**src/rtl/univ_shift_reg_if.sv**
```systemverilog
// Bundle for the universal shift register: control and data in, register state and serial taps out.
// The master drives mode, serial and parallel data; the slave (the register) returns its state.
interface univ_shift_reg_if #(
    parameter int WIDTH = 8
);
    localparam int CNT_W = $clog2(WIDTH);

    logic             en;
    logic [1:0]       mode;
    logic             si_r;
    logic             si_l;
    logic [WIDTH-1:0] pin;
    logic [WIDTH-1:0] q;
    logic             so_r;
    logic             so_l;
    logic             frame_done;
    logic [CNT_W-1:0] bit_cnt;

    modport master (
        output en, mode, si_r, si_l, pin,
        input  q, so_r, so_l, frame_done, bit_cnt
    );

    modport slave (
        input  en, mode, si_r, si_l, pin,
        output q, so_r, so_l, frame_done, bit_cnt
    );
endinterface

```
**src/rtl/univ_shift_reg.sv**
```systemverilog
// Universal shift register: hold / shift right / shift left / parallel load, with a
// shared shift counter that pulses frame_done after every WIDTH shifts.
module univ_shift_reg #(
    parameter int               WIDTH   = 8,
    parameter logic [WIDTH-1:0] RST_VAL = '0
) (
    input  logic             clk,
    input  logic             rst,
    univ_shift_reg_if.slave  sr
);
    localparam int CNT_W = $clog2(WIDTH);
    localparam logic [CNT_W-1:0] CNT_LAST = CNT_W'(WIDTH - 1);

    typedef enum logic [1:0] {
        MODE_HOLD = 2'b00,
        MODE_SHR  = 2'b01,
        MODE_SHL  = 2'b10,
        MODE_LOAD = 2'b11
    } mode_e;

    logic [WIDTH-1:0] q_reg;
    logic [WIDTH-1:0] q_next;
    logic [CNT_W-1:0] cnt_reg;
    logic [CNT_W-1:0] cnt_next;
    logic             done_reg;
    logic             done_next;
    logic [WIDTH-1:0] shr_vec;
    logic [WIDTH-1:0] shl_vec;
    mode_e            mode_sel;

    // Shifted candidates: each bit takes its neighbour, serial inputs fill the vacated end.
    generate
        for (genvar gi = 0; gi < WIDTH - 1; gi++) begin : g_shift
            assign shr_vec[gi]     = q_reg[gi + 1];
            assign shl_vec[gi + 1] = q_reg[gi];
        end
    endgenerate
    assign shr_vec[WIDTH-1] = sr.si_r;
    assign shl_vec[0]       = sr.si_l;

    assign mode_sel = mode_e'(sr.mode);

    always_comb begin
        q_next    = q_reg;
        cnt_next  = cnt_reg;
        done_next = 1'b0;
        if (sr.en) begin
            case (mode_sel)
                MODE_SHR, MODE_SHL: begin
                    q_next = (mode_sel == MODE_SHR) ? shr_vec : shl_vec;
                    if (cnt_reg == CNT_LAST) begin
                        cnt_next  = '0;
                        done_next = 1'b1;
                    end else begin
                        cnt_next = cnt_reg + 1'b1;
                    end
                end
                // A load restarts the frame, so a wrap on the same cycle is dropped.
                MODE_LOAD: begin
                    q_next   = sr.pin;
                    cnt_next = '0;
                end
                default: begin
                    q_next   = q_reg;
                    cnt_next = cnt_reg;
                end
            endcase
        end
    end

    always_ff @(posedge clk or negedge rst) begin
        if (!rst) begin
            q_reg    <= RST_VAL;
            cnt_reg  <= '0;
            done_reg <= 1'b0;
        end else begin
            q_reg    <= q_next;
            cnt_reg  <= cnt_next;
            done_reg <= done_next;
        end
    end

    assign sr.q          = q_reg;
    assign sr.bit_cnt    = cnt_reg;
    assign sr.frame_done = done_reg;
    assign sr.so_r       = q_reg[0];
    assign sr.so_l       = q_reg[WIDTH-1];
endmodule
```
**src/flat_wrapper.sv**
```systemverilog
// flat-port wrapper written by rule: the top's interface ports become plain ports
module univ_shift_reg_flat 
#(
    parameter int               WIDTH   = 8,
    parameter logic [WIDTH-1:0] RST_VAL = '0
)
  (clk, rst, sr_en, sr_mode, sr_si_r, sr_si_l, sr_pin, sr_q, sr_so_r, sr_so_l, sr_frame_done, sr_bit_cnt);
  univ_shift_reg_if #(.WIDTH(WIDTH)) sr_i ();
  input  logic clk;
  input  logic rst;
  input wire logic [$bits(sr_i.en)-1:0] sr_en;
  input wire logic [$bits(sr_i.mode)-1:0] sr_mode;
  input wire logic [$bits(sr_i.si_r)-1:0] sr_si_r;
  input wire logic [$bits(sr_i.si_l)-1:0] sr_si_l;
  input wire logic [$bits(sr_i.pin)-1:0] sr_pin;
  output wire logic [$bits(sr_i.q)-1:0] sr_q;
  output wire logic [$bits(sr_i.so_r)-1:0] sr_so_r;
  output wire logic [$bits(sr_i.so_l)-1:0] sr_so_l;
  output wire logic [$bits(sr_i.frame_done)-1:0] sr_frame_done;
  output wire logic [$bits(sr_i.bit_cnt)-1:0] sr_bit_cnt;
  assign sr_i.en = sr_en;
  assign sr_i.mode = sr_mode;
  assign sr_i.si_r = sr_si_r;
  assign sr_i.si_l = sr_si_l;
  assign sr_i.pin = sr_pin;
  assign sr_q = sr_i.q;
  assign sr_so_r = sr_i.so_r;
  assign sr_so_l = sr_i.so_l;
  assign sr_frame_done = sr_i.frame_done;
  assign sr_bit_cnt = sr_i.bit_cnt;
  univ_shift_reg #(.WIDTH(WIDTH), .RST_VAL(RST_VAL)) u_core (.clk(clk), .rst(rst), .sr(sr_i));
endmodule
```
**config.mk**
```make
export PLATFORM = ihp-sg13g2
export DESIGN_NAME = univ_shift_reg_flat
export DESIGN_NICKNAME = d
export VERILOG_FILES = /design/src/rtl/univ_shift_reg_if.sv /design/src/rtl/univ_shift_reg.sv /design/src/flat_wrapper.sv
export SDC_FILE = /design/constraint.sdc
export NUM_CORES = 1
export LEC_CHECK = 0
export ABC_AREA = 1
export BUFFER_PORTS_ARGS = -buffer_cell sg13g2_buf_2
export CAP_MARGIN = 20
export CORE_AREA = 25 25 88 91
export CTS_CLUSTER_DIAMETER = 30
export DETAILED_ROUTE_END_ITERATION = 16
export DIE_AREA = 0 0 113 116
export GPL_ROUTABILITY_DRIVEN = 0
export GPL_TIMING_DRIVEN = 0
export PLACE_DENSITY = 0.65
export SYNTH_ARGS = -nofsm -noshare
export SYNTH_HDL_FRONTEND = slang
export SYNTH_SLANG_ARGS = --single-unit
```
**constraint.sdc**
```tcl
create_clock -name clk -period 0.8 [get_ports clk]
set_clock_uncertainty 0.15 [all_clocks]
set_input_delay 0 -clock clk [delete_from_list [all_inputs] [get_ports clk]]
set_output_delay 0 -clock clk [all_outputs]
set_load 0.05 [all_outputs]
```
After elaboration in Yosys (flattened, before gate mapping)
Cells that the tools add are included.

$add $sub $neg: 1. Equal/unequal tests: 4. Multiplexer cells: 7. Reduce and logical (&&, ||, !) cells: 3.

Operators with widths (number): $pmux 8 s2 (1); $mux 8 (1); $pmux 3 s2 (1); $eq 2x2->1 const B (2); $add 3x1->3 const B (1); $eq 3x3->1 const B (1); $mux 1 (3); $mux 3 (1); $eq 2x1->1 const B (1); $reduce_and 2->1 (1); $reduce_bool 2->1 (1); $reduce_or 2->1 (1).

Flip-flop bits (word level): 12. Output and inout port bits: 14. Word-level logic and storage cells: 18.

Logic depth before layout (Yosys ltp)
Gate-level depths: netlist of run 1.

Depth after elaboration: 4. Depth in mapped cells: 6.

Worst setup path before layout of run 1
OpenSTA, ideal clock, no wires.

Path type: reg2reg. From: reg u_core.cnt_reg[0], in the netlist u_core.sr.bit_cnt[0]. To: reg u_core.cnt_reg[2], in the netlist u_core.sr.bit_cnt[2]. Library setup time: 121 ps. Arrival: 634 ps. Required time: 529 ps. Slack: -104 ps. Cell stages (with the launch flop): 6. Path through: dfrbpq_1 > nand2_1 > nand2_1 > nand2_1 > nand2_1 > nand2_1.

Word-level cells in the longest chain between the ends: 3.

Ends and longest elaborated chain: from (decl) (line univ_shift_reg.sv:23) `logic [CNT_W-1:0] cnt_reg;`; from (signal assigned) (line univ_shift_reg.sv:78) `cnt_reg <= cnt_next;`; $add 3x1->3 / $eq 3x3->1 (equally long branches) (line univ_shift_reg.sv:55, univ_shift_reg.sv:51); $mux 3 * (line univ_shift_reg.sv:51) `if (cnt_reg == CNT_LAST) begin`; $pmux 3 s2 * (line univ_shift_reg.sv:48) `case (mode_sel)`.

Every way passes the cells marked *; elsewhere a longest branch is shown, timed or not. A chain may end at the register's enable or synchronous reset.

Worst setup path after layout of run 1
From: in sr_si_l. To: reg u_core.q_reg[0], in the netlist u_core.sr.q[0].

Word-level cells in the longest chain between the ends: 2.

Ends and longest elaborated chain: from (decl) (line flat_wrapper.sv:14) `input wire logic [$bits(sr_i.si_l)-1:0] sr_si_l;`; $mux 8 (line univ_shift_reg.sv:50) `q_next = (mode_sel == MODE_SHR) ? shr_vec : shl_vec;`; $pmux 8 s2 (line univ_shift_reg.sv:48); to (signal assigned) (line univ_shift_reg.sv:77) `q_reg <= q_next;`; to (decl) (line univ_shift_reg.sv:21) `logic [WIDTH-1:0] q_reg;`.

No other way between the ends.

==> results.md, run 1 <==
* Result of the run: finished, final reports clean
* Required time of the worst setup path at 0.71 ns
* Floorplan die area at between 10000 and 15000 um2
* Clock sink count at 12
* Number of core rows at 17
* Normalized max-slew margin at 0.9071
* Slew at the pin closest to its max-slew limit at between 0.2 and 0.25 ns
* Peak VDD IR at 9.052 mV
* Min cycle time layout at 0.7498 ns
* Synthesized area at 1399 um2
* Pin count of the biggest net entering global routing at 9
* Number of global-route vias before repair at 854
* Number of flip-flops in the largest register at 8
* Wirelength per Cell at 22.12 um
* Placeable Area at 4010 um2
* Number of register bits inferred by synthesis at 12
* Crit Path Category: in -> reg
* Count of routing violations after the opening detailed-route iteration at 22
* Number of antenna violations at the first check in global routing at 0
* Root Driver: sg13g2_buf_2
* Pins over their fanout limit at 0
* Startpoint type of the worst setup path: input port
* # fillers at 244
* Setup TNS at 0 ns
* Final-report hold violation count at 0
* Final critical-path share of the clock period at 0.9373
* Count of boundary I/O pins at 29
* Part of the Yosys area used for sequential elements at 0.4202
* Largest buffer count on any clock path at 2
* Placed wire-length estimate after detailed placement at 2.688 mm
* First-pass iteration count of the detailed router at 3
* Cell taking the most area after synthesis: sg13g2_dfrbpq_1
* Post-synth top area share at 0.4202
* Maximum level of the CTS H-tree at 1
* P&R area growth vs syn at 43.32%
* Setup crit end kind: flip-flop
* Combined area of the multi-input logic cells at approximately 670 um2
* Port Buffers at 28
* Highest clock rate at 1334 MHz
* Number of endpoints failing setup at the final stage at 0
* Drc violations at 0
* Clock-pin transition on the worst setup and hold timing paths at 0.07 ns
* Horizontal extent of the die at 113 um
* Count of antenna-violating nets left after detailed routing at 0
* Data arrival time at the worst-slack endpoint at ~0.66 ns
* Cell with the most instances after synthesis: sg13g2_nand2_1
* GRT Resource Usage Total at 0.03867
* Synth area leaders: sg13g2_dfrbpq_1, sg13g2_nand2_1, sg13g2_nand3_1
* Post-route setup slack at 0.05017 ns
* Place WS at -0.3683 ns
* Static leakage power at 140.3 nW
* Skew-Pair Late Insertion Delay at approximately 0.17 ns
* Average size of a mapped cell at 13.45 um2
* CTS Buf Count at 3
* Count of unique library cells instantiated by Yosys at 15
* Die boundary height at 116 um
* Tap cell instance count at 0
* Final net count at 172
* Commonest cells in the synthesized netlist: sg13g2_nand2_1, sg13g2_nand3_1, sg13g2_dfrbpq_1, sg13g2_nor2_1, sg13g2_nor2b_1
* Clock tree from TritonCTS: done
* Setup repair after global routing missed its margin: true
* Area of all placed cells without fillers at 2005 um2
* Vias at 782
* Global-route wire length before repair at approximately 5.6 mm
* Type of the worst min-delay path: in -> reg
* Commonest register cell after synthesis: sg13g2_dfrbpq_1
* Total count of max-transition violations in the final report at 0
* Post-Place Cell Area at 1720 um2
* Aggregate global routing overflow at 0
* Share of post-route cells with drive strength above 1 at 0.3590
* Count of synthesis-stage warnings from yosys at 1
* Initial Utilization at 0.3489
* Aggregate routed wire length at 3.451 mm
* Per-cell via count in the routed design at 5.013
* Synthesized instance count at 104
* Net count after synthesis at 119
* Area of all sequential standard cells at 606.0 um2
* Areal power density over the cells at 978.8 nW/um2
* Maximum fanout along the worst path at 1
* Max_cap viols at 0
* Final antenna diode count at 0
==> path summary, 6_finish.rpt <==
kind / start / to / slack, ns / cells past startpoint
max: sr_si_l / u_core.sr.q[0]$_DFFE_PN0P_ / 0.05 / 6
min: sr_en / u_core.sr.q[0]$_DFFE_PN0P_ / 0.02 / 5
max reg2reg: u_core.sr.bit_cnt[1]$_DFFE_PN0P_ / u_core.sr.bit_cnt[2]$_DFFE_PN0P_ / 0.07 / 4
min reg2reg: u_core.sr.bit_cnt[0]$_DFFE_PN0P_ / u_core.sr.frame_done$_DFF_PN0_ / 0.16 / 2
max in group asynchronous: rst / u_core.sr.q[5]$_DFFE_PN0P_ / 0.13 / 3
min in group asynchronous: rst / u_core.sr.bit_cnt[0]$_DFFE_PN0P_ / 0.10 / 2
==> critical path, cell delays in order <==
cell                  delay (ns)
sg13g2_dlygate4sd3_1        0.37
sg13g2_buf_2                0.08
sg13g2_nand2_1              0.05
sg13g2_nand2_1              0.06
sg13g2_nor2_1               0.06
sg13g2_nor2b_1              0.04
==> routing by layer <==
layer | global-route usage | vias up | wire length [um]
Metal1 | - | 440 | -
Metal2 | 0.09564 | 336 | 1956
Metal3 | 0.06215 | 6 | 1471
Metal4 | 0 | 0 | 22
Metal5 | 0 | - | 0
==> kinds of logic (layout without fill, tap and decap cells) <==
family                 Yosys count  count (layout)  share of synthesized area
flip-flops                      12              12                     0.4202
AO/OA/AOI/OAI                    3               3                    0.01946
AND/OR/NAND/NOR                 78              78                     0.4540
buffers and inverters           11              63                     0.1064
==> final cells by class <==
type                       count  area share
buffer                         7     0.06154
inverter                       4     0.01448
multi-input combinational     81      0.3321
clock buffer                   4     0.01719
sequential                    12      0.3023
timing repair buffer          48      0.2724
==> power by group <==
group | switching (mW) | total (mW) | internal (mW)
Clock | 0.128 | 0.217 | 0.0892
Combinational | 0.417 | 0.697 | 0.280
Sequential | 0.0719 | 1.05 | 0.976
Total | 0.617 | 1.96 | 1.35
==> metrics by stage <==
step / cells / utilization / hold slack, ns / power [mW]
2_1_floorplan: 104 / - / -0.05299 / 1.489
3_3_place_gp: 132 / 0.4163 / 0.1211 / 1.680
3_5_place_dp: 139 / 0.4290 / 0.1270 / 1.698
4_1_cts: 154 / 0.4864 / 0.01527 / 1.947
5_1_grt: 156 / 0.5000 / 0.02666 / 2.068
6_report: 156 / 0.5000 / 0.02339 / 1.962
==> repair_timing <==
| item | in CTS | in global routing |
|---|---|---|
| pin swaps | 0 | 2 |
| setup buffers | 0 | 2 |
| endpoints found under the setup margin | 9 | 13 |
| resized for setup | 5 | 9 |
| endpoints found under the hold margin | 12 | 0 |
| hold buffers | 11 | 0 |
| cloned | 0 | 0 |
==> cells in the final DEF (no fill, tap or decap) <==
cell type,count
sg13g2_nor3_1,1
sg13g2_nor2b_2,1
sg13g2_nor2_1,11
sg13g2_buf_8,5
sg13g2_buf_1,6
sg13g2_dfrbpq_2,10
sg13g2_inv_2,1
sg13g2_inv_4,1
sg13g2_nand3_1,17
sg13g2_buf_4,5
sg13g2_buf_2,32
sg13g2_inv_1,2
sg13g2_nand2_2,1
sg13g2_o21ai_1,1
sg13g2_nor2b_1,9
sg13g2_dlygate4sd3_1,11
sg13g2_dfrbpq_1,2
sg13g2_a21oi_1,2
sg13g2_nand2b_1,8
sg13g2_nand2_1,30
(Power assumes the default switching activity.)
==> run 2: changes to the inputs <==
--- a/config.mk
+++ b/config.mk
@@ -8,13 +8,15 @@
 export ABC_AREA = 1
 export BUFFER_PORTS_ARGS = -buffer_cell sg13g2_buf_2
 export CAP_MARGIN = 20
-export CORE_AREA = 25 25 88 91
+export CELL_PAD_IN_SITES_DETAIL_PLACEMENT = 1
+export CELL_PAD_IN_SITES_GLOBAL_PLACEMENT = 2
+export CORE_MARGIN = 25
+export CORE_UTILIZATION = 30
 export CTS_CLUSTER_DIAMETER = 30
 export DETAILED_ROUTE_END_ITERATION = 16
-export DIE_AREA = 0 0 113 116
 export GPL_ROUTABILITY_DRIVEN = 0
 export GPL_TIMING_DRIVEN = 0
-export PLACE_DENSITY = 0.65
+export PLACE_DENSITY = 0.86
 export SYNTH_ARGS = -nofsm -noshare
 export SYNTH_HDL_FRONTEND = slang
 export SYNTH_SLANG_ARGS = --single-unit
==> run 2 against run 1 <==
Final area is 0.27% lower. Hold slack worse by 0.021 ns. Combinational power down 1%. Flip-flop and latch count is the same. Clock power hardly changed. First-iteration DRC count is 59% higher. Global-route usage down 0.19 points. Final cell count shrank 0.64%. Critical path depth grew 1. Largest cell class is now multi-input combinational cells. Largest power group unchanged. Highest routed layer unchanged.
==> results.md, run 2 (synthesis results as in run 1) <==
* Result of the run: finished, final reports clean
* Number of antenna violations at the first check in global routing at 0 (unchanged)
* Pin count of the biggest net entering global routing at 9 (unchanged)
* Root Driver: sg13g2_buf_2
* Setup TNS at 0 ns (unchanged)
* Place WS at -0.3977 ns (-0.02936 ns)
* Placed instance count at 139 (unchanged)
* Number of core rows at 17 (unchanged)
* Worst hold slack across all endpoints at 0.002816 ns (-0.02057 ns)
* Wirelength per Cell at 23.38 um (+5.7%)
* Peak VDD IR at 4.975 mV (-45%)
* Maximum fanout along the worst path at 8 (+7)
* Count of boundary I/O pins at 29 (unchanged)
* P&R area growth vs syn at 42.93%
* Placeable Area at 4349 um2 (+8.5%)
* Static leakage power at 143.8 nW (+2.5%)
* Final net count at 171 (-0.58%)
* # fillers at 331 (+36%)
* Slew at the pin closest to its max-slew limit at 0.2564 ns (+0.02343 ns)
* Final antenna diode count at 0 (unchanged)
* Setup crit end kind: flip-flop
* Most repeated library cell on the critical path: sg13g2_buf_2
* Pins over their fanout limit at 0 (unchanged)
* Areal power density over the cells at 979.6 nW/um2 (about the same)
* Normalized max-slew margin at 0.8978 (-0.009346)
* Total power consumption of the routed design at 1.959 mW (-0.18%)
* Clock sink count at 12 (unchanged)
* Largest stage delay, worst path at 0.11 ns (-0.26 ns)
* Skew-Pair Late Insertion Delay at 0.18 ns (about the same)
* Post-route setup slack at 0.06240 ns (+0.01222 ns)
* Share of post-route cells with drive strength above 1 at 0.3613 (+0.002316)
* Share of the core filled with cells at 0.4597 (-0.04026)
* Crit Path Category: in -> reg
* Maximum level of the CTS H-tree at 1 (unchanged)
* Total count of max-transition violations in the final report at 0 (unchanged)
* Tap cell instance count at 0 (unchanged)
* Per-cell via count in the routed design at 5.168 (+3.1%)
* Area of all placed cells without fillers at 1999 um2 (-0.27%)
* Initial Utilization at 0.3217 (-0.02722)
* Count of antenna-violating nets left after detailed routing at 0 (unchanged)
* Number of global-route vias before repair at 922 (+8.0%)
* Data arrival time at the worst-slack endpoint at 0.62 ns (-0.04 ns)
* Count of routing violations after the opening detailed-route iteration at 35 (+59%)
* CTS Buf Count at 3 (unchanged)
* Highest clock rate at 1356 MHz (+1.7%)
* Commonest non-fill, non-tap cell in the layout: sg13g2_buf_2
* Aggregate global routing overflow at 0 (unchanged)
* Placed wire-length estimate after detailed placement at 2.887 mm (+7.4%)
* Final-report hold violation count at 0 (unchanged)
* Required time of the worst setup path at 0.68 ns (-0.03 ns)
* Vias at 801 (+2.4%)
* Master of the slowest instance on the critical path: sg13g2_buf_2
* Drc violations at 0 (unchanged)
* CP Buf/Inv Count at 3 (+1)
* Floorplan die area at 13990 um2 (+6.7%)
* First-pass iteration count of the detailed router at 4 (+1)
* Aggregate routed wire length at 3.624 mm (+5.0%)
* Min cycle time layout at 0.7376 ns (-0.01222 ns)
* Clock-pin transition on the worst setup and hold timing paths at 0.08 ns (about the same)
* Clock tree from TritonCTS: done
* Critical Path, Cell by Cell: buf_2 > nor2_1 > nor2b_2 > buf_8 > buf_2 > nand2_1 > nor3_1
* Number of standard cells in the final layout excluding fillers at 155 (-0.64%)
* Startpoint type of the worst setup path: input port
* Commonest non-fill, non-tap cells in the layout: sg13g2_buf_2, sg13g2_nand2_1, sg13g2_nand3_1, sg13g2_nor2_1, sg13g2_dlygate4sd3_1
* Type of the worst min-delay path: in -> reg
* Max_cap viols at 0 (unchanged)
* Number of flip-flops in the largest register at 8 (unchanged)
* Setup repair after global routing missed its margin: false
* Horizontal extent of the die at 118.3 um (+4.7%)
* Port Buffers at 28 (unchanged)
* Number of endpoints failing setup at the final stage at 0 (unchanged)
* Final critical-path share of the clock period at 0.9220 (-0.01528)
* Post-Place Cell Area at 1720 um2 (unchanged)
* GRT Resource Usage Total at 0.03675 (-0.001923)
* Die boundary height at 118.3 um (+2.0%)
* Global-route wire length before repair at 5.695 mm (+2.3%)
* Largest buffer count on any clock path at 2 (unchanged)
* Family of cells with the greatest summed delay on the critical path: simple AND/OR/NAND/NOR gates
==> run 2: where the power goes <==
part	internal, mW	total [mW]	switching [mW]
Clock	0.0892	0.218	0.129
Sequential	0.976	1.05	0.0776
Combinational	0.272	0.687	0.415
Total	1.34	1.96	0.622
==> run 2: worst reg2reg max path, stage delays in order, from the launching register on <==
cell and delay [ns]:
sg13g2_dfrbpq_2 0.22, sg13g2_nand2_2 0.07, sg13g2_nor2_1 0.06, sg13g2_nand3_1 0.09, sg13g2_nand2_1 0.05
==> run 2: cell type report <==
cell class | instances | area, um2 | share of cell area
buffer | 7 | 123.4 | 0.06171
sequential | 12 | 606.0 | 0.3031
inverter | 4 | 25.40 | 0.01270
multi-input combinational | 81 | 669.5 | 0.3348
timing repair buffer | 47 | 540.7 | 0.2704
clock buffer | 4 | 34.47 | 0.01724
==> run 2: final timing paths <==
check                                                  from  cells after the start                                to  slack, ns
max in group asynchronous                               rst                      3        u_core.sr.q[5]$_DFFE_PN0P_       0.12
hold / removal                                        sr_en                      5  u_core.sr.bit_cnt[2]$_DFFE_PN0P_      0.003
hold reg to reg            u_core.sr.bit_cnt[1]$_DFFE_PN0P_                      2  u_core.sr.bit_cnt[1]$_DFFE_PN0P_       0.16
min in group asynchronous                               rst                      2        u_core.sr.q[0]$_DFFE_PN0P_       0.12
setup / recovery                                 sr_mode[1]                      7    u_core.sr.frame_done$_DFF_PN0_       0.06
setup reg to reg           u_core.sr.bit_cnt[0]$_DFFE_PN0P_                      4  u_core.sr.bit_cnt[2]$_DFFE_PN0P_       0.06
==> run 2: layer usage <==
metal / wire [um] / up-vias / share of wire / track usage
Metal3: 1820 / 4 / 0.50 / 0.06349
Metal2: 1783 / 360 / 0.49 / 0.08584
Metal4: 20 / 0 / 0.0055 / 0
Metal1: - / 437 / - / -
Metal5: 0 / - / 0 / 0
==> run 2: what timing repair did <==
| item | in CTS | in global routing |
|---|---|---|
| pin swaps | 0 | 1 |
| hold buffers | 11 | 0 |
| setup buffers | 0 | 1 |
| endpoints found under the hold margin | 10 | 0 |
| resized for setup | 5 | 9 |
| setup endpoints to repair | 9 | 13 |
==> run 3: changes to the inputs <==
--- a/config.mk
+++ b/config.mk
@@ -16,7 +16,7 @@
 export DETAILED_ROUTE_END_ITERATION = 16
 export GPL_ROUTABILITY_DRIVEN = 0
 export GPL_TIMING_DRIVEN = 0
-export PLACE_DENSITY = 0.86
+export PLACE_DENSITY = 0.89
 export SYNTH_ARGS = -nofsm -noshare
 export SYNTH_HDL_FRONTEND = slang
 export SYNTH_SLANG_ARGS = --single-unit
==> run 3 against run 2 <==
Maximum frequency shrank 4.2%. Critical path type unchanged. Global-route usage grew 0.17 points. Non-clock buffer count grew 1. Die area is the same. Largest cell class is now non-clock buffers. Critical endpoint is now u_core.sr.q[7]$_DFFE_PN0P_. Sequential share of layout area shrank 0.46 points. Largest power group unchanged. Flip-flop and latch count is the same. Worst setup slack lost 0.032 ns.
==> results.md, run 3 (synthesis results as in run 1) <==
* Data arrival time at the worst-slack endpoint at 0.67 ns (+0.05 ns)
* Metal2 wire length at 1.920 mm (+7.7%)
* Commonest non-fill, non-tap cell in the layout: sg13g2_buf_2
* Number of flip-flops in the largest register at 8 (unchanged)
* Largest stage delay, worst path at 0.14 ns (+0.03 ns)
* Aggregate routed wire length at 3.798 mm (+4.8%)
* Share of post-route cells with drive strength above 1 at 0.3654 (+0.004094)
* Startpoint type of the worst setup path: input port
* Number of core rows at 17 (unchanged)
* Max_cap viols at 0 (unchanged)
* Setup repair after global routing missed its margin: true
* Pins over their fanout limit at 0 (unchanged)
* Placed instance count at 139 (unchanged)
* Required time of the worst setup path at 0.71 ns (+0.03 ns)
* P&R area growth vs syn at 45.14%
* Worst hold start: sr_en
* Drc violations at 0 (unchanged)
* Number of endpoints failing setup at the final stage at 0 (unchanged)
* Per-cell via count in the routed design at 5.147 (-0.39%)
* Clock tree from TritonCTS: done
* Post-Place Cell Area at 1720 um2 (unchanged)
* Most repeated library cell on the critical path: sg13g2_buf_8
* Maximum fanout along the worst path at 8 (unchanged)
* Share of the core filled with cells at 0.4668 (+0.007093)
* Clock sink count at 12 (unchanged)
* Final antenna diode count at 0 (unchanged)
* Crit Path Category: in -> reg
* Count of routing violations after the opening detailed-route iteration at 32 (-8.6%)
* Hold path cells at 5 (unchanged)
* Peak VDD IR at 6.201 mV (+25%)
* Count of antenna-violating nets left after detailed routing at 0 (unchanged)
* Pin count of the biggest net entering global routing at 9 (unchanged)
* Root Driver: sg13g2_buf_2
* Wirelength per Cell at 24.35 um (+4.1%)
* Final net count at 172 (+0.58%)
* Horizontal extent of the die at 118.3 um (unchanged)
* Reg-to-reg slack, setup at 0.04 ns (-0.02 ns)
* Initial Utilization at 0.3217 (unchanged)
* Die boundary height at 118.3 um (unchanged)
* Slew at the pin closest to its max-slew limit at 0.2514 ns (-0.004980 ns)
* Number of standard cells in the final layout excluding fillers at 156 (+0.65%)
* Maximum level of the CTS H-tree at 1 (unchanged)
* Critical Path, Cell by Cell: buf_2 > buf_8 > buf_8 > o21ai_1 > buf_4 > buf_1 > nand2b_1 > nor2b_1
* Highest clock rate at 1299 MHz (-4.2%)
* Final-report hold violation count at 0 (unchanged)
* Final critical-path share of the clock period at 0.9621 (+0.04013)
* Aggregate global routing overflow at 0 (unchanged)
* Static leakage power at 145.7 nW (+1.3%)
* Placed wire-length estimate after detailed placement at 3.011 mm (+4.3%)
* Number of antenna violations at the first check in global routing at 0 (unchanged)
* Port Buffers at 28 (unchanged)
* Placeable Area at 4349 um2 (unchanged)
* CP Buf/Inv Count at 5 (+2)
* Count of boundary I/O pins at 29 (unchanged)
* Area of all placed cells without fillers at 2030 um2 (+1.5%)
* Largest buffer count on any clock path at 2 (unchanged)
* Total count of max-transition violations in the final report at 0 (unchanged)
* Floorplan die area at 13990 um2 (unchanged)
* Number of global-route vias before repair at 902 (-2.2%)
* Tap cell instance count at 0 (unchanged)
* Areal power density over the cells at 976.1 nW/um2 (-0.36%)
* Skew-Pair Late Insertion Delay at 0.18 ns (about the same)
* Hold Crit Endpoint: u_core.sr.bit_cnt[2]$_DFFE_PN0P_
* Min cycle time layout at 0.7697 ns (+0.03211 ns)
* Capture point of the worst reg-to-reg path: u_core.sr.bit_cnt[2]$_DFFE_PN0P_
* Clock-pin transition on the worst setup and hold timing paths at 0.09 ns (about the same)
* Startpoint of the worst register-to-register path: u_core.sr.bit_cnt[0]$_DFFE_PN0P_
* CTS Buf Count at 3 (unchanged)
* Type of the worst min-delay path: in -> reg
* Setup crit end kind: flip-flop
* First-pass iteration count of the detailed router at 4 (unchanged)
* Master of the slowest instance on the critical path: sg13g2_buf_4
* Length of routed Metal4 wiring at 64 um (+220%)
* Family of cells with the greatest summed delay on the critical path: buffers and inverters
* Metal3 routed WL at 1.814 mm (-0.33%)
* Vias at 803 (+0.25%)
* Global-route wire length before repair at 5.968 mm (+4.8%)
* Result of the run: finished, final reports clean
* GRT Resource Usage Total at 0.03849 (+0.001746)
* Normalized max-slew margin at 0.8997 (+0.001986)
* Commonest non-fill, non-tap cells in the layout: sg13g2_buf_2, sg13g2_nand2_1, sg13g2_nand3_1, sg13g2_nor2_1, sg13g2_dlygate4sd3_1
* Reg2reg path depth at 4 (unchanged)
run 3: changes by cell type in the layout (fill, tap and decap cells not counted), sizes merged:
cell  previous run  this run
buf             47        48
run 3: through the flow:
stage                     power [mW]  hold WS, ns  worst slack, ns  setup TNS, ns
after global routing           2.080      0.03042        -0.001338      -0.001338
final                          1.982      0.01731          0.03029              0
after floorplan                1.489     -0.05299        -0.007517      -0.007517
after CTS                      1.965      0.01641         0.001465              0
after global placement         1.683       0.1245         0.003883              0
after detailed placement       1.714       0.1322          -0.4367         -4.240
run 3: layout make-up:
type                       instances  area (um2)
clock buffer                       4       34.47
buffer                             7       123.4
multi-input combinational         81       676.8
sequential                        12       606.0
fill                             323        2319
inverter                           4       25.40
timing repair buffer              48       564.3
run 3: where the power goes:
group	total, mW	internal, mW	switching (mW)
logic	0.707	0.281	0.426
clock network	0.222	0.0893	0.133
registers	1.05	0.975	0.0775
run 3: worst min-delay path: cells and delay by family:
family        cells  cell delay, ns
buf+inv           1            0.06
simple gates      4            0.23
run 3: worst max-delay path by stage:
stage,from,end,slack (ns),cells past startpoint
CTS,u_core.sr.bit_cnt[0]$_DFFE_PN0P_,u_core.sr.bit_cnt[2]$_DFFE_PN0P_,0.001,4
finish,sr_mode[0],u_core.sr.q[7]$_DFFE_PN0P_,0.03,8
global placement,sr_mode[0],u_core.sr.q[7]$_DFFE_PN0P_,0.004,6
global route,sr_mode[0],u_core.sr.q[5]$_DFFE_PN0P_,-0.001,8
floorplan,u_core.sr.bit_cnt[0]$_DFFE_PN0P_,u_core.sr.bit_cnt[2]$_DFFE_PN0P_,-0.008,5
detailed placement,sr_mode[0],u_core.sr.q[1]$_DFFE_PN0P_,-0.44,8
run 3: timing repair:
item                                   in CTS  in global routing
hold buffers                               11                  0
resized for setup                           7                  8
setup buffers                               1                  1
pin swaps                                   1                  1
setup endpoints to repair                  11                 13
endpoints found under the hold margin       9                  0
run 3: layer usage:
| metal | vias to the layer above | track usage | part of all wire |
|---|---|---|---|
| Metal1 | 443 | - | - |
| Metal2 | 346 | 0.09085 | 0.51 |
| Metal3 | 14 | 0.06580 | 0.48 |
| Metal4 | 0 | 0 | 0.017 |
| Metal5 | - | 0 | 0 |
